<file path="config.mk">
export PLATFORM = asap7
export DESIGN_NAME = stopwatch_ctrl
export DESIGN_NICKNAME = d
export VERILOG_FILES = /design/src/rtl/stopwatch_pkg.sv /design/src/rtl/btn_debounce.sv /design/src/rtl/stopwatch_ctrl.sv
export SDC_FILE = /design/constraint.sdc
export NUM_CORES = 1
export LEC_CHECK = 0
export BUFFER_PORTS_ARGS = -buffer_cell BUFx3_ASAP7_75t_R
export CAP_MARGIN = 25
export CORE_MARGIN = 1.2
export CORE_UTILIZATION = 40
export CORNER = TC
export CTS_CLUSTER_DIAMETER = 5
export DETAILED_ROUTE_END_ITERATION = 6
export HOLD_SLACK_MARGIN = 15.0
export RECOVER_POWER = 100
export REMOVE_ABC_BUFFERS = 1
export SYNTH_ARGS = -nofsm -noshare
export SYNTH_HDL_FRONTEND = slang
export SYNTH_SLANG_ARGS = --single-unit
</file>
<file path="constraint.sdc">
# times in ps, capacitances in fF
create_clock -name clk_c -period 360 [get_ports clk_c]
set_input_delay 54 -clock clk_c [delete_from_list [all_inputs] [get_ports clk_c]]
set_output_delay 54 -clock clk_c [all_outputs]
set_load 10 [all_outputs]
</file>
<file path="src/rtl/stopwatch_pkg.sv">
// rtl/stopwatch_pkg.sv - shared state and digit-select encodings for the stopwatch controller
package stopwatch_pkg;

   typedef enum logic [1:0] {
      ST_IDLE  = 2'b00,
      ST_RUN   = 2'b01,
      ST_PAUSE = 2'b10,
      ST_ADJ   = 2'b11
   } state_e;

   typedef enum logic [1:0] {
      SEL_SEC0 = 2'b00,
      SEL_SEC1 = 2'b01,
      SEL_MIN0 = 2'b10,
      SEL_MIN1 = 2'b11
   } sel_e;

endpackage

</file>
<file path="src/rtl/btn_debounce.sv">
// rtl/btn_debounce.sv - 2-FF synchroniser, stability-counter debouncer and press pulse
module btn_debounce #(
   parameter int DB_CYCLES = 1_000_000
) (
   input  logic clk_c,
   input  logic reset_c,
   input  logic raw,
   output logic pulse
);

   localparam int CW = $clog2(DB_CYCLES + 1);

   logic          sync1_q, sync2_q;
   logic          level_q;
   logic          pulse_q;
   logic [CW-1:0] cnt_q;

   always_ff @(posedge clk_c) begin
      if (reset_c) begin
         sync1_q <= 1'b0;
         sync2_q <= 1'b0;
         level_q <= 1'b0;
         pulse_q <= 1'b0;
         cnt_q   <= '0;
      end else begin
         sync1_q <= raw;
         sync2_q <= sync1_q;
         pulse_q <= 1'b0;
         if (sync2_q == level_q) begin
            cnt_q <= '0;
         end else if (cnt_q == CW'(DB_CYCLES)) begin
            // accept the new level; only a rising acceptance is reported
            level_q <= sync2_q;
            pulse_q <= sync2_q;
            cnt_q   <= '0;
         end else begin
            cnt_q <= cnt_q + CW'(1);
         end
      end
   end

   assign pulse = pulse_q;

endmodule

</file>
<file path="src/rtl/stopwatch_ctrl.sv">
// rtl/stopwatch_ctrl.sv - IDLE/RUN/PAUSE/ADJUST sequencer with 1 Hz and adjust-step strobes
module stopwatch_ctrl
   import stopwatch_pkg::*;
#(
   parameter int DIV_1HZ   = 100_000_000,
   parameter int DIV_ADJ   = 50_000_000,
   parameter int DB_CYCLES = 1_000_000
) (
   input  logic       clk_c,
   input  logic       reset_c,
   input  logic       btn_pause_raw,
   input  logic       btn_clr_raw,
   input  logic       sw_adj,
   input  logic [1:0] sw_sel,
   output logic       cnt_en,
   output logic       adj_en,
   output logic [1:0] adj_sel,
   output logic       clr,
   output logic       blink_on,
   output logic [1:0] state
);

   localparam int PW1 = $clog2(DIV_1HZ);
   localparam int PWA = $clog2(DIV_ADJ);

   logic           pause_pulse, clr_pulse;
   logic           adj_s1_q, adj_s2_q;
   logic [1:0]     sel_s1_q, sel_s2_q;
   state_e         state_q, state_d;
   logic [PW1-1:0] pre1_q, pre1_d;
   logic [PWA-1:0] prea_q, prea_d;
   logic           cnt_en_q, cnt_en_d;
   logic           adj_en_q, adj_en_d;
   logic           clr_q, clr_d;
   logic           blink_q, blink_d;

   btn_debounce #(.DB_CYCLES(DB_CYCLES)) u_db_pause (
      .clk_c   (clk_c),
      .reset_c (reset_c),
      .raw     (btn_pause_raw),
      .pulse   (pause_pulse)
   );

   btn_debounce #(.DB_CYCLES(DB_CYCLES)) u_db_clr (
      .clk_c   (clk_c),
      .reset_c (reset_c),
      .raw     (btn_clr_raw),
      .pulse   (clr_pulse)
   );

   always_comb begin
      state_d  = state_q;
      clr_d    = 1'b0;
      pre1_d   = pre1_q;
      cnt_en_d = 1'b0;
      prea_d   = prea_q;
      adj_en_d = 1'b0;
      blink_d  = 1'b1;

      if (clr_pulse) begin
         state_d = ST_IDLE;
         clr_d   = 1'b1;
      end else if (adj_s2_q && state_q != ST_ADJ) begin
         state_d = ST_ADJ;
      end else if (!adj_s2_q && state_q == ST_ADJ) begin
         state_d = ST_PAUSE;
      end else if (pause_pulse) begin
         case (state_q)
            ST_IDLE, ST_PAUSE: state_d = ST_RUN;
            ST_RUN:            state_d = ST_PAUSE;
            default:           state_d = state_q;
         endcase
      end

      // strobes are qualified by the next state so a leaving edge never fires one
      if (state_d == ST_RUN) begin
         if (state_q != ST_RUN) begin
            pre1_d = '0;
         end else if (pre1_q == PW1'(DIV_1HZ - 1)) begin
            pre1_d   = '0;
            cnt_en_d = 1'b1;
         end else begin
            pre1_d = pre1_q + PW1'(1);
         end
      end

      if (state_d == ST_ADJ) begin
         if (state_q != ST_ADJ) begin
            prea_d = '0;
         end else if (prea_q == PWA'(DIV_ADJ - 1)) begin
            prea_d   = '0;
            adj_en_d = 1'b1;
            blink_d  = ~blink_q;
         end else begin
            prea_d  = prea_q + PWA'(1);
            blink_d = blink_q;
         end
      end
   end

   always_ff @(posedge clk_c) begin
      if (reset_c) begin
         adj_s1_q <= 1'b0;
         adj_s2_q <= 1'b0;
         sel_s1_q <= 2'b00;
         sel_s2_q <= 2'b00;
         state_q  <= ST_IDLE;
         pre1_q   <= '0;
         prea_q   <= '0;
         cnt_en_q <= 1'b0;
         adj_en_q <= 1'b0;
         clr_q    <= 1'b0;
         blink_q  <= 1'b1;
      end else begin
         adj_s1_q <= sw_adj;
         adj_s2_q <= adj_s1_q;
         sel_s1_q <= sw_sel;
         sel_s2_q <= sel_s1_q;
         state_q  <= state_d;
         pre1_q   <= pre1_d;
         prea_q   <= prea_d;
         cnt_en_q <= cnt_en_d;
         adj_en_q <= adj_en_d;
         clr_q    <= clr_d;
         blink_q  <= blink_d;
      end
   end

   assign cnt_en   = cnt_en_q;
   assign adj_en   = adj_en_q;
   assign adj_sel  = sel_s2_q;
   assign clr      = clr_q;
   assign blink_on = blink_q;
   assign state    = state_q;

endmodule

</file>
<file path="asap7_excerpts/config.mk">
# Excerpt of asap7/config.mk
# The design's config.mk overrides what is set with ?=.
export DONT_USE_CELLS          = *x1p*_ASAP7* *xp*_ASAP7*
export DONT_USE_CELLS          += SDF* ICG*
export IO_PLACER_H             ?= M4
export IO_PLACER_V             ?= M5
export PLACE_DENSITY ?= 0.60
export MIN_ROUTING_LAYER       ?= M2
export MIN_CLK_ROUTING_LAYER   ?= M4
export MAX_ROUTING_LAYER       ?= M7
</file>
<file path="asap7_excerpts/tech.lef">
# Excerpt of asap7/lef/asap7_tech_1x_201209.lef
LAYER M1
  TYPE ROUTING ;
  DIRECTION VERTICAL ;
  PITCH 0.036 ;
  WIDTH 0.018 ;
END M1
LAYER M2
  TYPE ROUTING ;
  DIRECTION HORIZONTAL ;
  WIDTH 0.018 ;
  PITCH 0.045 0.036 ;
END M2
LAYER M3
  TYPE ROUTING ;
  DIRECTION VERTICAL ;
  PITCH 0.036 ;
  WIDTH 0.018 ;
END M3
LAYER M4
  TYPE ROUTING ;
  DIRECTION HORIZONTAL ;
  PITCH 0.048 ;
  WIDTH 0.024 ;
END M4
LAYER M5
  TYPE ROUTING ;
  DIRECTION VERTICAL ;
  PITCH 0.048 ;
  WIDTH 0.024 ;
END M5
LAYER M6
  TYPE ROUTING ;
  DIRECTION HORIZONTAL ;
  PITCH 0.064 ;
  WIDTH 0.032 ;
END M6
LAYER M7
  TYPE ROUTING ;
  DIRECTION VERTICAL ;
  PITCH 0.064 ;
  WIDTH 0.032 ;
  TYPE ROUTING ;
  DIRECTION VERTICAL ;
END M7
# Excerpt of asap7/lef/asap7sc7p5t_28_R_1x_220121a.lef
SITE asap7sc7p5t
  CLASS CORE ;
  SIZE 0.054 BY 0.270 ;
END asap7sc7p5t
</file>
<file path="asap7_excerpts/setRC.tcl">
# Excerpt of asap7/setRC.tcl
# Resistance in kohm and capacitance in fF, per um of wire. Final timing uses extracted values instead.
set_layer_rc -layer M2 -resistance 4.62311E-02 -capacitance 1.84542E-01
set_layer_rc -layer M3 -resistance 3.63251E-02 -capacitance 1.53955E-01
set_layer_rc -layer M4 -resistance 2.03083E-02 -capacitance 1.89434E-01
set_layer_rc -layer M5 -resistance 1.93005E-02 -capacitance 1.71593E-01
set_layer_rc -layer M6 -resistance 1.18619E-02 -capacitance 1.76146E-01
set_layer_rc -layer M7 -resistance 1.25311E-02 -capacitance 1.47030E-01
set_wire_rc -signal -resistance 3.23151E-02 -capacitance 1.73323E-01
set_wire_rc -clock -resistance 5.13971E-02 -capacitance 1.44549E-01
</file>
<file path="asap7_excerpts/cells.lib">
/* Excerpt of the cell library that the flow read, with its values unchanged. Cells: for some kinds
   of gate, the type with the most total area after synthesis of the first run. Some cells of the
   worst setup path after synthesis of the first run are included. Delay tables are given for some
   arcs of that path, cut to the rows and columns near its slews and loads. Further tables are
   examples, with their first few index points only. Units and nominal conditions, the same in each
   file, are given once. Everything else is left out. */
/* asap7/lib/NLDM/asap7sc7p5t_INVBUF_RVT_TT_nldm_220122.lib.gz */
library (asap7sc7p5t_INVBUF_RVT_TT_nldm_211120) {
  delay_model : table_lookup;
  capacitive_load_unit (1,ff);
  leakage_power_unit : "1pW";
  time_unit : "1ps";
  voltage_unit : "1V";
  nom_temperature : 25;
  nom_voltage : 0.7;
  operating_conditions (PVT_0P7V_25C) {
    process : 1;
    temperature : 25;
    voltage : 0.7;
  }
  lu_table_template (delay_template_7x7_x1) {
    variable_1 : input_net_transition;
    variable_2 : total_output_net_capacitance;
  }
  cell (BUFx2_ASAP7_75t_R) {
    area : 0.0729;
    pin (Y) {
      direction : output;
      function : "A";
      timing () {
        related_pin : "A";
        timing_sense : positive_unate;
        timing_type : combinational;
        cell_rise (delay_template_7x7_x1) {
          index_1 ("10, 20, 40");
          index_2 ("1.44, 2.88, 5.76, 11.52");
          values ( \
            "18.9382, 22.2233, 28.3809, 39.8884", \
            "22.2077, 25.515, 31.5351, 43.0399", \
            "27.6291, 31.04, 37.1229, 48.6769" \
          );
        }
      }
    }
    pin (A) {
      direction : input;
      capacitance : 0.534279;
      rise_capacitance : 0.534279;
      fall_capacitance : 0.53423;
    }
  }
  cell (INVx1_ASAP7_75t_R) {
    area : 0.04374;
    pin (Y) {
      direction : output;
      function : "!A";
      timing () {
        related_pin : "A";
        timing_sense : negative_unate;
        timing_type : combinational;
        cell_rise (delay_template_7x7_x1) {
          index_1 ("20, 40, 80");
          index_2 ("2.88, 5.76, 11.52, 23.04");
          values ( \
            "21.1646, 32.4575, 55.0418, 100.506", \
            "28.2361, 39.9619, 62.513, 107.798", \
            "38.7407, 54.3196, 77.9532, 123.03" \
          );
        }
      }
    }
    pin (A) {
      direction : input;
      capacitance : 0.619928;
      rise_capacitance : 0.619928;
      fall_capacitance : 0.619647;
    }
  }
}
/* asap7/lib/NLDM/asap7sc7p5t_OA_RVT_TT_nldm_211120.lib.gz */
library (asap7sc7p5t_OA_RVT_TT_nldm_211120) {
  lu_table_template (delay_template_7x7_x1) {
    variable_1 : input_net_transition;
    variable_2 : total_output_net_capacitance;
  }
  cell (OA211x2_ASAP7_75t_R) {
    area : 0.11664;
    pin (Y) {
      direction : output;
      function : "(A1 * B * C) + (A2 * B * C)";
      timing () {
        related_pin : "A2";
        timing_sense : positive_unate;
        timing_type : combinational;
        cell_rise (delay_template_7x7_x1) {
          index_1 ("20, 40, 80");
          index_2 ("1.44, 2.88, 5.76");
          values ( \
            "29.9906, 34.1595, 41.0495", \
            "35.6082, 39.7212, 46.6285", \
            "43.3734, 47.622, 54.6366" \
          );
        }
      }
    }
    pin (A1) {
      direction : input;
      capacitance : 0.488092;
      rise_capacitance : 0.483123;
      fall_capacitance : 0.488092;
    }
    pin (A2) {
      direction : input;
      capacitance : 0.516908;
      rise_capacitance : 0.516651;
      fall_capacitance : 0.516908;
    }
    pin (B) {
      direction : input;
      capacitance : 0.393812;
      rise_capacitance : 0.393812;
      fall_capacitance : 0.387549;
    }
    pin (C) {
      direction : input;
      capacitance : 0.404454;
      rise_capacitance : 0.404454;
      fall_capacitance : 0.395856;
    }
  }
}
/* asap7/lib/NLDM/asap7sc7p5t_SEQ_RVT_TT_nldm_220123.lib */
library (asap7sc7p5t_SEQ_RVT_TT_nldm_220123) {
  lu_table_template (delay_template_7x7) {
    variable_1 : input_net_transition;
    variable_2 : total_output_net_capacitance;
  }
  power_lut_template (passive_power_template_7x1) {
    variable_1 : input_transition_time;
  }
  cell (DFFHQNx1_ASAP7_75t_R) {
    area : 0.2916;
    leakage_power () {
      value : 229.737;
    }
    pin (QN) {
      direction : output;
      function : "IQN";
      timing () {
        related_pin : "CLK";
        timing_sense : non_unate;
        timing_type : rising_edge;
        cell_fall (delay_template_7x7) {
          index_1 ("5, 10");
          index_2 ("1.44, 2.88");
          values ( \
            "50.6291, 58.9449", \
            "52.3665, 60.6831" \
          );
        }
      }
    }
    pin (CLK) {
      direction : input;
      capacitance : 0.474736;
      rise_capacitance : 0.474467;
      fall_capacitance : 0.474736;
      internal_power () {
        when : "(!D * !QN)";
        fall_power (passive_power_template_7x1) {
          index_1 ("5, 10, 20");
          values ( \
            "0.573837, 0.570405, 0.564506" \
          );
        }
      }
    }
    pin (D) {
      direction : input;
      capacitance : 0.558822;
      rise_capacitance : 0.558822;
      fall_capacitance : 0.555706;
    }
    ff (IQN,IQNN) {
      clocked_on : "CLK";
      next_state : "!D";
    }
  }
}
/* asap7/lib/NLDM/asap7sc7p5t_SIMPLE_RVT_TT_nldm_211120.lib.gz */
library (asap7sc7p5t_SIMPLE_RVT_TT_nldm_211120) {
  lu_table_template (delay_template_7x7_x1) {
    variable_1 : input_net_transition;
    variable_2 : total_output_net_capacitance;
  }
  power_lut_template (power_template_7x7_x1) {
    variable_1 : input_transition_time;
    variable_2 : total_output_net_capacitance;
  }
  cell (AND3x1_ASAP7_75t_R) {
    area : 0.08748;
    leakage_power () {
      value : 100.76;
    }
    pin (Y) {
      direction : output;
      function : "(A * B * C)";
      timing () {
        related_pin : "A";
        timing_sense : positive_unate;
        timing_type : combinational;
        cell_rise (delay_template_7x7_x1) {
          index_1 ("80, 160, 320");
          index_2 ("2.88, 5.76");
          values ( \
            "47.9587, 60.032", \
            "57.4809, 69.4922", \
            "70.9588, 83.0421" \
          );
        }
      }
      internal_power () {
        related_pin : "C";
        rise_power (power_template_7x7_x1) {
          index_1 ("5, 10, 20");
          index_2 ("0.72, 1.44");
          values ( \
            "0.0961498, 0.100344", \
            "0.092988, 0.09699", \
            "0.0883267, 0.0919577" \
          );
        }
      }
    }
    pin (A) {
      direction : input;
      capacitance : 0.589755;
      rise_capacitance : 0.589102;
      fall_capacitance : 0.589755;
    }
    pin (B) {
      direction : input;
      capacitance : 0.553015;
      rise_capacitance : 0.553015;
      fall_capacitance : 0.541101;
    }
    pin (C) {
      direction : input;
      capacitance : 0.55229;
      rise_capacitance : 0.55229;
      fall_capacitance : 0.539277;
    }
  }
  cell (NAND2x1_ASAP7_75t_R) {
    area : 0.08748;
    leakage_power () {
      value : 91.2355;
    }
    pin (Y) {
      direction : output;
      function : "(!A) + (!B)";
    }
    pin (A) {
      direction : input;
      capacitance : 0.990183;
      rise_capacitance : 0.990183;
      fall_capacitance : 0.953971;
    }
    pin (B) {
      direction : input;
      capacitance : 0.990331;
      rise_capacitance : 0.988843;
      fall_capacitance : 0.990331;
    }
  }
  cell (OR3x1_ASAP7_75t_R) {
    area : 0.08748;
    leakage_power () {
      value : 98.7865;
    }
    pin (Y) {
      direction : output;
      function : "(A) + (B) + (C)";
    }
    pin (A) {
      direction : input;
      capacitance : 0.591509;
      rise_capacitance : 0.591509;
      fall_capacitance : 0.589412;
    }
    pin (B) {
      direction : input;
      capacitance : 0.553062;
      rise_capacitance : 0.541743;
      fall_capacitance : 0.553062;
    }
    pin (C) {
      direction : input;
      capacitance : 0.553348;
      rise_capacitance : 0.540973;
      fall_capacitance : 0.553348;
    }
  }
}
</file>
## Word-level counts from Yosys, hierarchy flattened

Cells that the tools add are included.

| word-level totals | value |
|---|---|
| input bits | 7 |
| output and inout port bits | 8 |
| memories | 0 |
| register bits | 113 |
| bits in latches | 0 |
| memory bits (read-only) | 0 |
| memory bits (writable) | 0 |

| cells by class | value |
|---|---|
| shift operators | 0 |
| reduce and logical (&&, ||, !) cells | 13 |
| equality and inequality tests | 13 |
| order comparisons | 0 |
| bitwise operators | 7 |
| add/subtract/negate cells | 4 |
| multipliers | 0 |
| div/mod/pow operators | 0 |
| mux-type cells | 12 |

Operator list:

| kind | count |
|---|---|
| $mux 27 | 2 |
| $mux 26 | 2 |
| $add 20x1->20 const B | 2 |
| $eq 20x20->1 const B | 2 |
| $add 27x1->27 const B | 1 |
| $eq 27x27->1 const B | 1 |
| $add 26x1->26 const B | 1 |
| $eq 26x26->1 const B | 1 |
| $reduce_or 3->1 | 6 |
| $mux 2 | 4 |
| $not 1->1 | 7 |
| $eq 2x2->1 const B | 3 |
| $eq 2x1->1 const B | 2 |
| $pmux 2 s2 | 1 |
| $reduce_and 2->1 | 2 |
| $mux 1 | 3 |
| $eq 1x1->1 | 2 |
| $logic_and 1x1->1 | 2 |
| $logic_not 2->1 | 1 |
| $ne 2x1->1 const B | 1 |
| $ne 2x2->1 const B | 1 |
| $reduce_or 2->1 | 1 |
| $logic_not 1->1 | 1 |

## Longest topological paths before layout

Gate-level depths: netlist of the first run.

| depth | value |
|---|---|
| depth after elaboration | 10 |
| depth in mapped cells | 8 |
| mapped depth without buffers | 5 |

## Modules after synthesis

A second synthesis of the first run with hierarchy kept.

| second synthesis, totals | value |
|---|---|
| cells, all modules | 586 |
| area total of the unflattened synthesis | 76.807 sq um |

By module, submodules not included:

| module | cells each | seq. area each (sq um) | instances | area an instance (sq um) |
|---|---|---|---|---|
| stopwatch_ctrl | 348 | 18.954 | 1 | 45.635 |
| btn_debounce | 119 | 6.998 | 2 | 15.586 |

## Least setup slack after synthesis of the first run

Ideal clock, no wire load.

| timing path | value |
|---|---|
| kind | register to register |
| from | register state_q[0] (netlist: state[0]) |
| to | register pre1_q[20] |
| required time | 342.0 ps |
| arrival | 302.3 ps |
| library setup time | 18.0 ps |
| period minus slack after synthesis | 320.3 ps |
| stages on the path, launching flop included | 8 |
| setup slack | 39.7 ps |
| path through | DFFHQNx1 -> INVx1 -> AND3x1 -> OA211x2 -> BUFx2 -> BUFx3 -> AND3x1 -> OA21x2 |

| on the way | value |
|---|---|
| word-level cells in the longest chain between the ends | 8 |

Ends and longest elaborated chain:

| element | RTL line | source |
|---|---|---|
| start, declared | stopwatch_ctrl.sv:29 | `state_e state_q, state_d;` |
| start signal, assigned | stopwatch_ctrl.sv:119 | `state_q <= state_d;` |
| $eq 2x2->1 or $logic_not 2->1 (tied branches) | stopwatch_ctrl.sv:68 | `case (state_q)` |
| $reduce_or 2->1 | stopwatch_ctrl.sv:68 |  |
| $pmux 2 s2 | stopwatch_ctrl.sv:68 |  |
| $mux 2 | stopwatch_ctrl.sv:67 | `end else if (pause_pulse) begin` |
| $mux 2 | stopwatch_ctrl.sv:65 | `end else if (!adj_s2_q && state_q == ST_ADJ) begin` |
| $mux 2 | stopwatch_ctrl.sv:63 | `end else if (adj_s2_q && state_q != ST_ADJ) begin` |
| $mux 2 | stopwatch_ctrl.sv:60 | `if (clr_pulse) begin` |
| $eq 2x1->1 | stopwatch_ctrl.sv:76 | `if (state_d == ST_RUN) begin` |
| end signal, assigned | stopwatch_ctrl.sv:120 | `pre1_q <= pre1_d;` |
| end, declared | stopwatch_ctrl.sv:30 | `logic [PW1-1:0] pre1_q, pre1_d;` |

Parallel ways exist; a longest one is shown, timed or not.
A chain may end at the register's enable or synchronous reset.

## Worst setup path after layout of the first run

| timing path | value |
|---|---|
| from | register u_db_pause.cnt_q[12] |
| to | register u_db_pause.cnt_q[5] |

| on the way | value |
|---|---|
| word-level cells in the longest chain between the ends | 2 |

Ends and longest elaborated chain:

| element | RTL line | source |
|---|---|---|
| start, declared | btn_debounce.sv:16 | `logic [CW-1:0] cnt_q;` |
| start signal, assigned | btn_debounce.sv:37 | `cnt_q <= cnt_q + CW'(1);` |
| $eq 20x20->1 | btn_debounce.sv:31 | `end else if (cnt_q == CW'(DB_CYCLES)) begin` |
| $reduce_or 3->1 (no line) | -- |  |

No other way between the ends.

## The excerpt's cells in the synthesized netlist of the first run

Instances and area:

| library cell | count | area (sq um) |
|---|---|---|
| DFFHQNx1 | 113 | 32.951 |
| AND3x1 | 56 | 4.899 |
| OR3x1 | 50 | 4.374 |
| NAND2x1 | 36 | 3.149 |
| INVx1 | 45 | 1.968 |
| BUFx2 | 19 | 1.385 |
| OA211x2 | 9 | 1.050 |
| other types (26) | 261 | 29.189 |
| total | 589 | 78.965 |

## Worst setup path after synthesis of the first run, arc by arc

Ideal clock, no wire load.

| start of the path | value |
|---|---|
| kind | register to register |
| launch clock arrival | 0.0 ps |

Arc by arc:

| library cell | timing arc | transitions | input slew (ps) | output load (fF) | cell delay (ps) | output arrival (ps) |
|---|---|---|---|---|---|---|
| DFFHQNx1 | CLK->QN | rise->fall | 0.0 | 2.70 | 56.2 | 56.2 |
| INVx1 | A->Y | fall->rise | 33.7 | 11.18 | 58.9 | 115.0 |
| AND3x1 | A->Y | rise->rise | 100.5 | 3.63 | 53.5 | 168.6 |
| OA211x2 | A2->Y | rise->rise | 38.6 | 0.53 | 32.6 | 201.2 |
| BUFx2 | A->Y | rise->rise | 10.8 | 3.72 | 24.3 | 225.5 |
| BUFx3 | A->Y | rise->rise | 20.3 | 7.92 | 30.0 | 255.4 |
| AND3x1 | C->Y | rise->rise | 27.3 | 0.58 | 26.4 | 281.8 |
| OA21x2 | A2->Y | rise->rise | 12.6 | 0.56 | 20.5 | 302.3 |

| end of the path | value |
|---|---|
| arrival | 302.3 ps |
| required time | 342.0 ps |
| setup slack | 39.7 ps |

==> impl_metrics.json, run 1 <==
{
  "cp-end-kind": "flip-flop",
  "avgSynthCellArea_um2": 0.1341,
  "ant_nets": 0,
  "min-delay-start": "btn_pause_raw",
  "cts_tree": "done",
  "area_growth_pct": 11.47,
  "post_cts_resized": 0,
  "num-nets-final": 620,
  "routed_via_density": 7.117,
  "finClkSkew_ps": 7.794,
  "htree_num_levels": 4,
  "rrSetupSlack_ps": 31,
  "wl_per_cell_um": 1.788,
  "initial_core_util_pct": 41.00,
  "maxSlewViolCount": 0,
  "grt_pass1_vias": 4765,
  "cts_setup_buffers": 0,
  "holdPathStages": 4,
  "drt-initial-drc-count": 133,
  "grt_overflow": 0,
  "port_buffers": 14,
  "dp_hpwl_um": 909.2,
  "grt_usage_pct": 6.142,
  "cellLeakagePower_uw": 0.08006,
  "synthCells": 589,
  "fin_crit_sh_pct": 91.30,
  "path_max_fanout": 11,
  "synth_area_um2": 78.97,
  "multi_input_area_um2": 41.96,
  "postLayoutCoreUtil_pct": 45.70,
  "path_class": "flip-flop to flip-flop",
  "die_area_um2": 270.6,
  "yosysWarnings": 1,
  "cts_root_buffer": "BUFx4",
  "seq_area_um2": 32.95,
  "status": "finished, final reports clean",
  "layout_min_cycle_time_ps": 328.7,
  "die_y_um": 16.45,
  "fin_setup_tns_ps": 0,
  "finalHoldViolCount": 0,
  "placement_rows": 51,
  "place_congestion": 0.5165,
  "worst_pin_slew_ps": 136.0,
  "cap_viol_max_count": 0,
  "n_antenna_cell": 0,
  "holdPathEnd": "u_db_pause.sync1_q",
  "clockBufferDepth": 2,
  "worstPathArrival_ps": 404,
  "clock-sinks": 113,
  "worstRegToRegCells": 6,
  "grt_pass1_wl_um": 2173,
  "yosysUniqueCellTypes": 33,
  "layout.cells.most_common": "DFFHQNx1",
  "via_count": 5181,
  "drc_errors": 0,
  "synth_seq_cells": 113,
  "core_um2": 192.6,
  "cts_hold_buf": 11,
  "fillerInstances": 943,
  "worstPathRequired_ps": 435,
  "dp_cells": 685,
  "grt_max_degree": 26,
  "stdcell_count": 728,
  "worst_ir_drop_vdd_v": 0.003315,
  "holdCritPathClass": "primary input to flip-flop",
  "clk_latency_ps": 86,
  "setup_viol": 0,
  "layout_common_cells": "113 x DFFHQNx1, 56 x AND3x1, 50 x OR3x1",
  "fmax_mhz": 3042,
  "die_w_um": 16.45,
  "routed_wl_um": 1302,
  "rsz0062_at_grt": "false",
  "r2r_start": "u_db_pause.cnt_q[12]",
  "cts_made_buffers": 17,
  "reg2reg_to": "u_db_pause.cnt_q[5]",
  "dr.pass1.iters": 3,
  "drive_gt1_share_pct": 26.84,
  "start_kind": "flip-flop",
  "path_clk_slew_ps": 15,
  "slew_headroom_pct": 57.51,
  "power_density_mw_per_mm2": 9879,
  "ys_seq_area_share_pct": 41.73,
  "num_io_pins": 15
}
==> per-stage QoR <==
step | power (uW) | worst slack [ps] | cell area, um2 | hold slack, ps
after floorplan | 404.2 | 45.36 | 76.88 | 47.69
after global placement | 411.7 | 46.81 | 81.69 | 49.29
after detailed placement | 411.7 | 41.71 | 81.69 | 49.21
after CTS | 876.4 | 41.68 | 88.22 | 19.29
after global routing | 888.8 | 19.14 | 88.02 | 18.75
final | 869.6 | 31.32 | 88.02 | 22.97
==> critical path: stages, from the launching register on <==
cell	delay, ps
DFFHQNx1	68
AND4x1	36
AND5x1	42
AND5x1	54
NOR3x1	46
BUFx2	51
AND3x1	23
==> layer usage <==
metal | vias up | share of wire [%] | routed length (um) | GRT usage, %
M4 | 23 | 5.6 | 73 | 2.125
M2 | 2863 | 43 | 563 | 14.29
M6 | 0 | 0 | 0 | 0
M5 | 0 | 1.8 | 23 | 1.737
M7 | - | 0 | 0 | 0
M1 | 2128 | - | - | -
M3 | 167 | 49 | 641 | 11.84
==> registers in the layout, summed over array words and instances, names as in the netlist, 2 cells and up <==
register / cells
u_db_pause.cnt_q: 20
state: 2
prea_q: 26
pre1_q: 27
adj_sel: 2
sel_s1_q: 2
u_db_clr.cnt_q: 20
==> cells in the mapped netlist <==
cell      count  area share, %
AND2x2       34            3.8
AND2x4        2           0.37
AND3x1       56            6.2
AND3x2        1           0.13
AND4x1       12            1.6
AND5x1        7            1.0
AO211x2       1           0.30
AO21x1        8           0.89
AO221x1       1           0.18
AO31x2        1           0.30
AO32x1        1           0.15
AOI211x1      8            1.8
AOI21x1      11            1.6
AOI221x1      2           0.52
AOI22x1       3           0.55
BUFx2        19            1.8
BUFx3         8           0.89
DFFHQNx1    113             42
INVx1        45            2.5
NAND2x1      36            4.0
NAND3x1       1           0.20
NOR2x1       25            2.8
NOR3x1        8            1.6
OA211x2       9            1.3
OA21x2        8            1.0
OAI21x1      18            2.7
OR2x2        24            2.7
OR3x1        50            5.5
OR4x1        42            5.4
OR5x1        10            1.5
XNOR2x1       1           0.22
XNOR2x2      10            2.0
XOR2x2       14            2.8
==> power breakdown <==
group / internal, uW / switching [uW] / leakage (uW)
Combinational: 8.61 / 15.3 / 0.0469
Clock: 288 / 179 / 0.00837
Sequential: 376 / 2.12 / 0.0248
==> worst max-delay path by stage <==
stage | startpoint | endpoint | cells after the start
3_3_place_gp | prea_q[1] | prea_q[18] | 5
4_1_cts | prea_q[0] | prea_q[18] | 5
2_1_floorplan | prea_q[1] | prea_q[18] | 5
6_report | u_db_pause.cnt_q[12] | u_db_pause.cnt_q[5] | 6
5_1_grt | u_db_pause.cnt_q[12] | u_db_pause.cnt_q[5] | 6
3_5_place_dp | prea_q[1] | prea_q[18] | 5
==> cells by family after synthesis <==
group                     count (synthesis)  synth area share (%)
buffers and inverters                    72                 5.133
AOI/OAI and AO/OA                        71                 11.30
xor gates and xnor gates                 25                 5.096
and+or+nand+nor                         308                 36.74
DFF                                     113                 41.73
==> layout make-up <==
type,instances,share of cell area (%)
Clock buffer,22,5.317
Clock inverter,10,1.193
Inverter,45,2.236
Multi-Input combinational cell,404,47.67
Sequential cell,113,37.44
Tap cell,102,3.379
Timing Repair Buffer,32,2.766
Power figures use the tool's default switching activity.
==> run 2, diff against run 1 <==
CORE_UTILIZATION = 60   (was 40)
PLACE_DENSITY = 0.79   (was not set)
==> impl_metrics.json, run 2 (synthesis results as in run 1) <==
{
  "place_congestion": 0.5468,
  "finalHoldViolCount": 0,
  "worst_ir_drop_vdd_v": 0.003681,
  "min-delay-start": "sw_sel[0]",
  "wl_per_cell_um": 1.824,
  "drt-initial-drc-count": 93,
  "ant_nets": 0,
  "worstPathArrival_ps": 398,
  "cts_root_buffer": "BUFx4",
  "holdPathEnd": "sel_s1_q[0]",
  "largest_reg_flops": 27,
  "clockBufferDepth": 2,
  "layout_min_cycle_time_ps": 322.4,
  "placement_rows": 41,
  "fin_crit_sh_pct": 89.56,
  "finClkSkew_ps": 4.929,
  "cellLeakagePower_uw": 0.07883,
  "holdPathStages": 4,
  "holdCritPathClass": "primary input to flip-flop",
  "die_w_um": 13.87,
  "cts_setup_buffers": 0,
  "cts_tree": "done",
  "grt_pass1_wl_um": 2174,
  "cts_made_buffers": 17,
  "grt_pass1_vias": 4868,
  "cts_hold_buf": 11,
  "fin_setup_tns_ps": 0,
  "num_io_pins": 15,
  "routed_via_density": 7.373,
  "place_ws_ps": 44.81,
  "dp_hpwl_um": 875.8,
  "setup_viol": 0,
  "port_buffers": 14,
  "path_max_fanout": 20,
  "via_count": 5205,
  "cp-end-kind": "flip-flop",
  "maxSlewViolCount": 0,
  "layout.cells.most_common": "DFFHQNx1",
  "path_class": "flip-flop to flip-flop",
  "num-nets-final": 618,
  "start_kind": "flip-flop",
  "fmax_mhz": 3102,
  "fin_ws_ps": 37.58,
  "clk_latency_ps": 84,
  "post_cts_resized": 0,
  "rsz0062_at_grt": "false",
  "timing.hold.ws_ps": 21.79,
  "htree_num_levels": 4,
  "rrSetupSlack_ps": 38,
  "dr.pass1.iters": 4,
  "die_y_um": 13.87,
  "layout_common_cells": "113 x DFFHQNx1, 56 x AND3x1, 50 x OR3x1",
  "cap_viol_max_count": 0,
  "path_clk_slew_ps": 14,
  "area_growth_pct": 9.897,
  "r2r_start": "u_db_pause.cnt_q[11]",
  "routed_wl_um": 1288,
  "core_um2": 126.1,
  "initial_core_util_pct": 62.61,
  "clock-sinks": 113,
  "grt_usage_pct": 8.420,
  "worstRegToRegCells": 5,
  "worst_pin_slew_ps": 146.3,
  "drc_errors": 0,
  "die_area_um2": 192.4,
  "top_regs": "pre1_q: 27 flops, prea_q: 26 flops",
  "grt_max_degree": 26,
  "worstPathRequired_ps": 436,
  "n_antenna_cell": 0,
  "slew_headroom_pct": 54.29,
  "power_density_mw_per_mm2": 9611,
  "max_flop_register": "pre1_q",
  "drive_gt1_share_pct": 26.60,
  "grt_overflow": 0,
  "status": "finished, final reports clean",
  "reg2reg_to": "u_db_pause.cnt_q[15]"
}
==> run 2: changes by cell type in the layout (fill, tap and decap cells not counted), sizes merged <==
cell / before / now
INV: 55 / 51
BUF: 54 / 56
==> run 2: how the worst max path moves through the flow <==
stage / from / endpoint / slack, ps
6_report: u_db_pause.cnt_q[11] / u_db_pause.cnt_q[15] / 38
5_1_grt: u_db_pause.cnt_q[11] / u_db_pause.cnt_q[1] / 25
4_1_cts: u_db_pause.cnt_q[11] / u_db_pause.cnt_q[1] / 39
2_1_floorplan: prea_q[1] / prea_q[18] / 45
3_5_place_dp: prea_q[1] / prea_q[18] / 45
3_3_place_gp: prea_q[1] / prea_q[18] / 49
==> run 2: cell type report <==
type	instances	area [um2]
Fill cell	646	39.35
Clock buffer	26	4.739
Timing Repair Buffer	30	2.274
Sequential cell	113	32.95
Inverter	45	1.968
Tap cell	82	2.391
Multi-Input combinational cell	404	41.96
Clock inverter	6	0.4957
==> run 2: worst max-delay path: stages (launching register included) <==
cell	delay (ps)
DFFHQNx1	69
AND4x1	37
AND5x1	41
AND5x1	52
NOR3x1	66
AND2x2	48
==> run 2: metal layers <==
metal	vias up	global-route usage, %	wire length, um
M7	-	0	0
M6	0	0	0
M5	0	2.389	20
M4	31	2.859	91
M3	240	16.99	648
M2	2810	18.91	528
M1	2124	-	-
==> run 2: through the flow <==
stage	total power (uW)	cell area, um2	cells	utilization (%)
finish	834.1	86.78	706	68.80
global route	849.5	86.78	706	68.80
detailed placement	411.3	80.93	663	64.17
CTS	837.8	86.97	706	68.95
floorplan	404.2	76.88	562	-
global placement	411.0	80.93	663	64.17
==> run 2: where the power goes <==
part | switching (uW) | internal (uW)
registers | 2.15 | 376
logic | 15.1 | 8.54
clock network | 159 | 273
total | 177 | 657
==> run 3, diff against run 2 <==
==> constraint.sdc (replaced) <==
# times in ps, capacitances in fF
create_clock -name clk_c -period 360 [get_ports clk_c]
set_input_delay 18 -clock clk_c [delete_from_list [all_inputs] [get_ports clk_c]]
set_output_delay 18 -clock clk_c [all_outputs]
set_load 10 [all_outputs]
==> impl_metrics.json, run 3 (synthesis results as in run 1) <==
{
  "status": "finished, final reports clean",
  "layout.cells.most_common": "DFFHQNx1",
  "cp-endpoint": "u_db_pause.cnt_q[1]",
  "cellLeakagePower_uw": 0.08026,
  "largest_reg_flops": 27,
  "routed_wl_um": 1311,
  "die_w_um": 13.87,
  "path_clk_slew_ps": 14,
  "path_max_fanout": 20,
  "fin_ws_ps": 33.01,
  "post_cts_resized": 0,
  "cp-end-kind": "flip-flop",
  "worstPathArrival_ps": 403,
  "layout_common_cells": "113 x DFFHQNx1, 56 x AND3x1, 50 x OR3x1",
  "crit_top_cell": "AND5x1",
  "postLayoutCoreUtil_pct": 69.76,
  "dr.pass1.iters": 4,
  "drc_errors": 0,
  "num-nets-final": 632,
  "grt_pass1_vias": 4986,
  "path_buf_inv": 0,
  "top_regs": "pre1_q: 27 flops, prea_q: 26 flops",
  "htree_num_levels": 4,
  "grt_pass1_wl_um": 2225,
  "routed_via_density": 7.415,
  "cts_made_buffers": 17,
  "die_y_um": 13.87,
  "ant_nets": 0,
  "rsz0062_at_grt": "false",
  "r2r_start": "u_db_pause.cnt_q[11]",
  "rrSetupSlack_ps": 33,
  "cts_tree": "done",
  "holdCritPathClass": "primary input to flip-flop",
  "clock-sinks": 113,
  "fmax_mhz": 3058,
  "power_density_mw_per_mm2": 9661,
  "path_class": "flip-flop to flip-flop",
  "worstPathRequired_ps": 436,
  "die_area_um2": 192.4,
  "wl_per_cell_um": 1.821,
  "grt_max_degree": 21,
  "slowest_stage": "DFFHQNx1",
  "place_congestion": 0.5452,
  "cpPeakStageDelay_ps": 71,
  "core_um2": 126.1,
  "fin_crit_sh_pct": 90.83,
  "finalPower_uw": 850.1,
  "finClkSkew_ps": 4.748,
  "initial_core_util_pct": 62.61,
  "fin_setup_tns_ps": 0,
  "maxSlewViolCount": 0,
  "reg2reg_to": "u_db_pause.cnt_q[1]",
  "combPwrFrac_pct": 3.1,
  "crit_chain": "AND4x1, AND5x1, AND5x1, NOR3x1, AND2x2",
  "worstRegToRegCells": 5,
  "finalHoldViolCount": 0,
  "worst_pin_slew_ps": 145.3,
  "grt_usage_pct": 8.609,
  "placement_rows": 41,
  "intPower_uw": 672.0,
  "max_flop_register": "pre1_q",
  "clk_latency_ps": 83,
  "cpLargestDelayFamily": "simple AND/OR/NAND/NOR gates",
  "clkPwrFrac_pct": 52.4,
  "port_buffers": 14,
  "cts_setup_buffers": 0,
  "netSwitchingFraction_pct": 20.93,
  "net-switching-power_uw": 177.9,
  "grt_overflow": 0,
  "startpoint": "u_db_pause.cnt_q[11]",
  "via_count": 5339,
  "slew_headroom_pct": 54.60,
  "cts_hold_buf": 24,
  "setup_viol": 0,
  "clockBufferDepth": 2,
  "crit_cells": 5,
  "cap_viol_max_count": 0,
  "fillerInstances": 607,
  "worst_ir_drop_vdd_v": 0.003585,
  "place_ws_ps": 43.87,
  "start_kind": "flip-flop",
  "pwr-share-seq_pct": 44.5,
  "dp_hpwl_um": 891.7,
  "drt-initial-drc-count": 115,
  "layout_min_cycle_time_ps": 327.0,
  "area_growth_pct": 11.43,
  "drive_gt1_share_pct": 28.21,
  "cts_root_buffer": "BUFx4",
  "n_antenna_cell": 0,
  "num_io_pins": 15
}
==> run 3: changes by cell type in the layout (fill, tap and decap cells not counted), sizes merged <==
cell | before | now
BUF | 56 | 71
INV | 51 | 50
==> run 3: final cells by class <==
type	instances	area (um2)	area share [%]
Multi-Input combinational cell	404	41.96	47.69
Sequential cell	113	32.95	37.45
Clock buffer	27	4.986	5.667
Timing Repair Buffer	44	3.310	3.761
Tap cell	82	2.391	2.717
Inverter	45	1.968	2.237
Clock inverter	5	0.4228	0.4805
==> run 3: metrics by stage <==
step                cell area [um2]  hold WS [ps]  instances
global route                  87.99         17.70        720
finish                        87.99         20.96        720
global placement              81.02         39.58        664
CTS                           88.18         18.03        720
floorplan                     76.88         12.71        562
detailed placement            81.02         39.53        664
==> run 3: power by group through the flow <==
stage	sequential [uW]	clock [uW]	combinational, uW
floorplan	389	0	15.4
detailed placement	389	0	22.4
global route	378	461	27.4
finish	378	445	26.2
CTS	378	448	26.5
global placement	389	0	22.2
==> run 3: worst min-delay path, stage by stage <==
cell	delay (ps)
BUFx2	15
BUFx2	17
BUFx3	16
BUFx2	16
AND2x2	17
BUFx2	17
==> run 3: worst min path at each step <==
stage                startpoint                to  slack [ps]  cells after the start
finish                sw_sel[1]       sel_s1_q[1]          21                      6
global route          sw_sel[1]       sel_s1_q[1]          18                      6
CTS                 btn_clr_raw  u_db_clr.sync1_q          18                      6
detailed placement  btn_clr_raw  u_db_clr.sync1_q          40                      2
global placement    btn_clr_raw  u_db_clr.sync1_q          40                      2
floorplan               reset_c        pre1_q[15]          13                      1
==> run 3: routing by layer <==
metal,track usage [%],wire (um),vias up,part of all wire (%)
M1,-,-,2152,-
M2,19.09,533,2913,41
M3,17.85,672,249,51
M4,2.819,85,25,6.5
M5,2.176,19,0,1.4
M6,0,0,0,0
M7,0,0,-,0
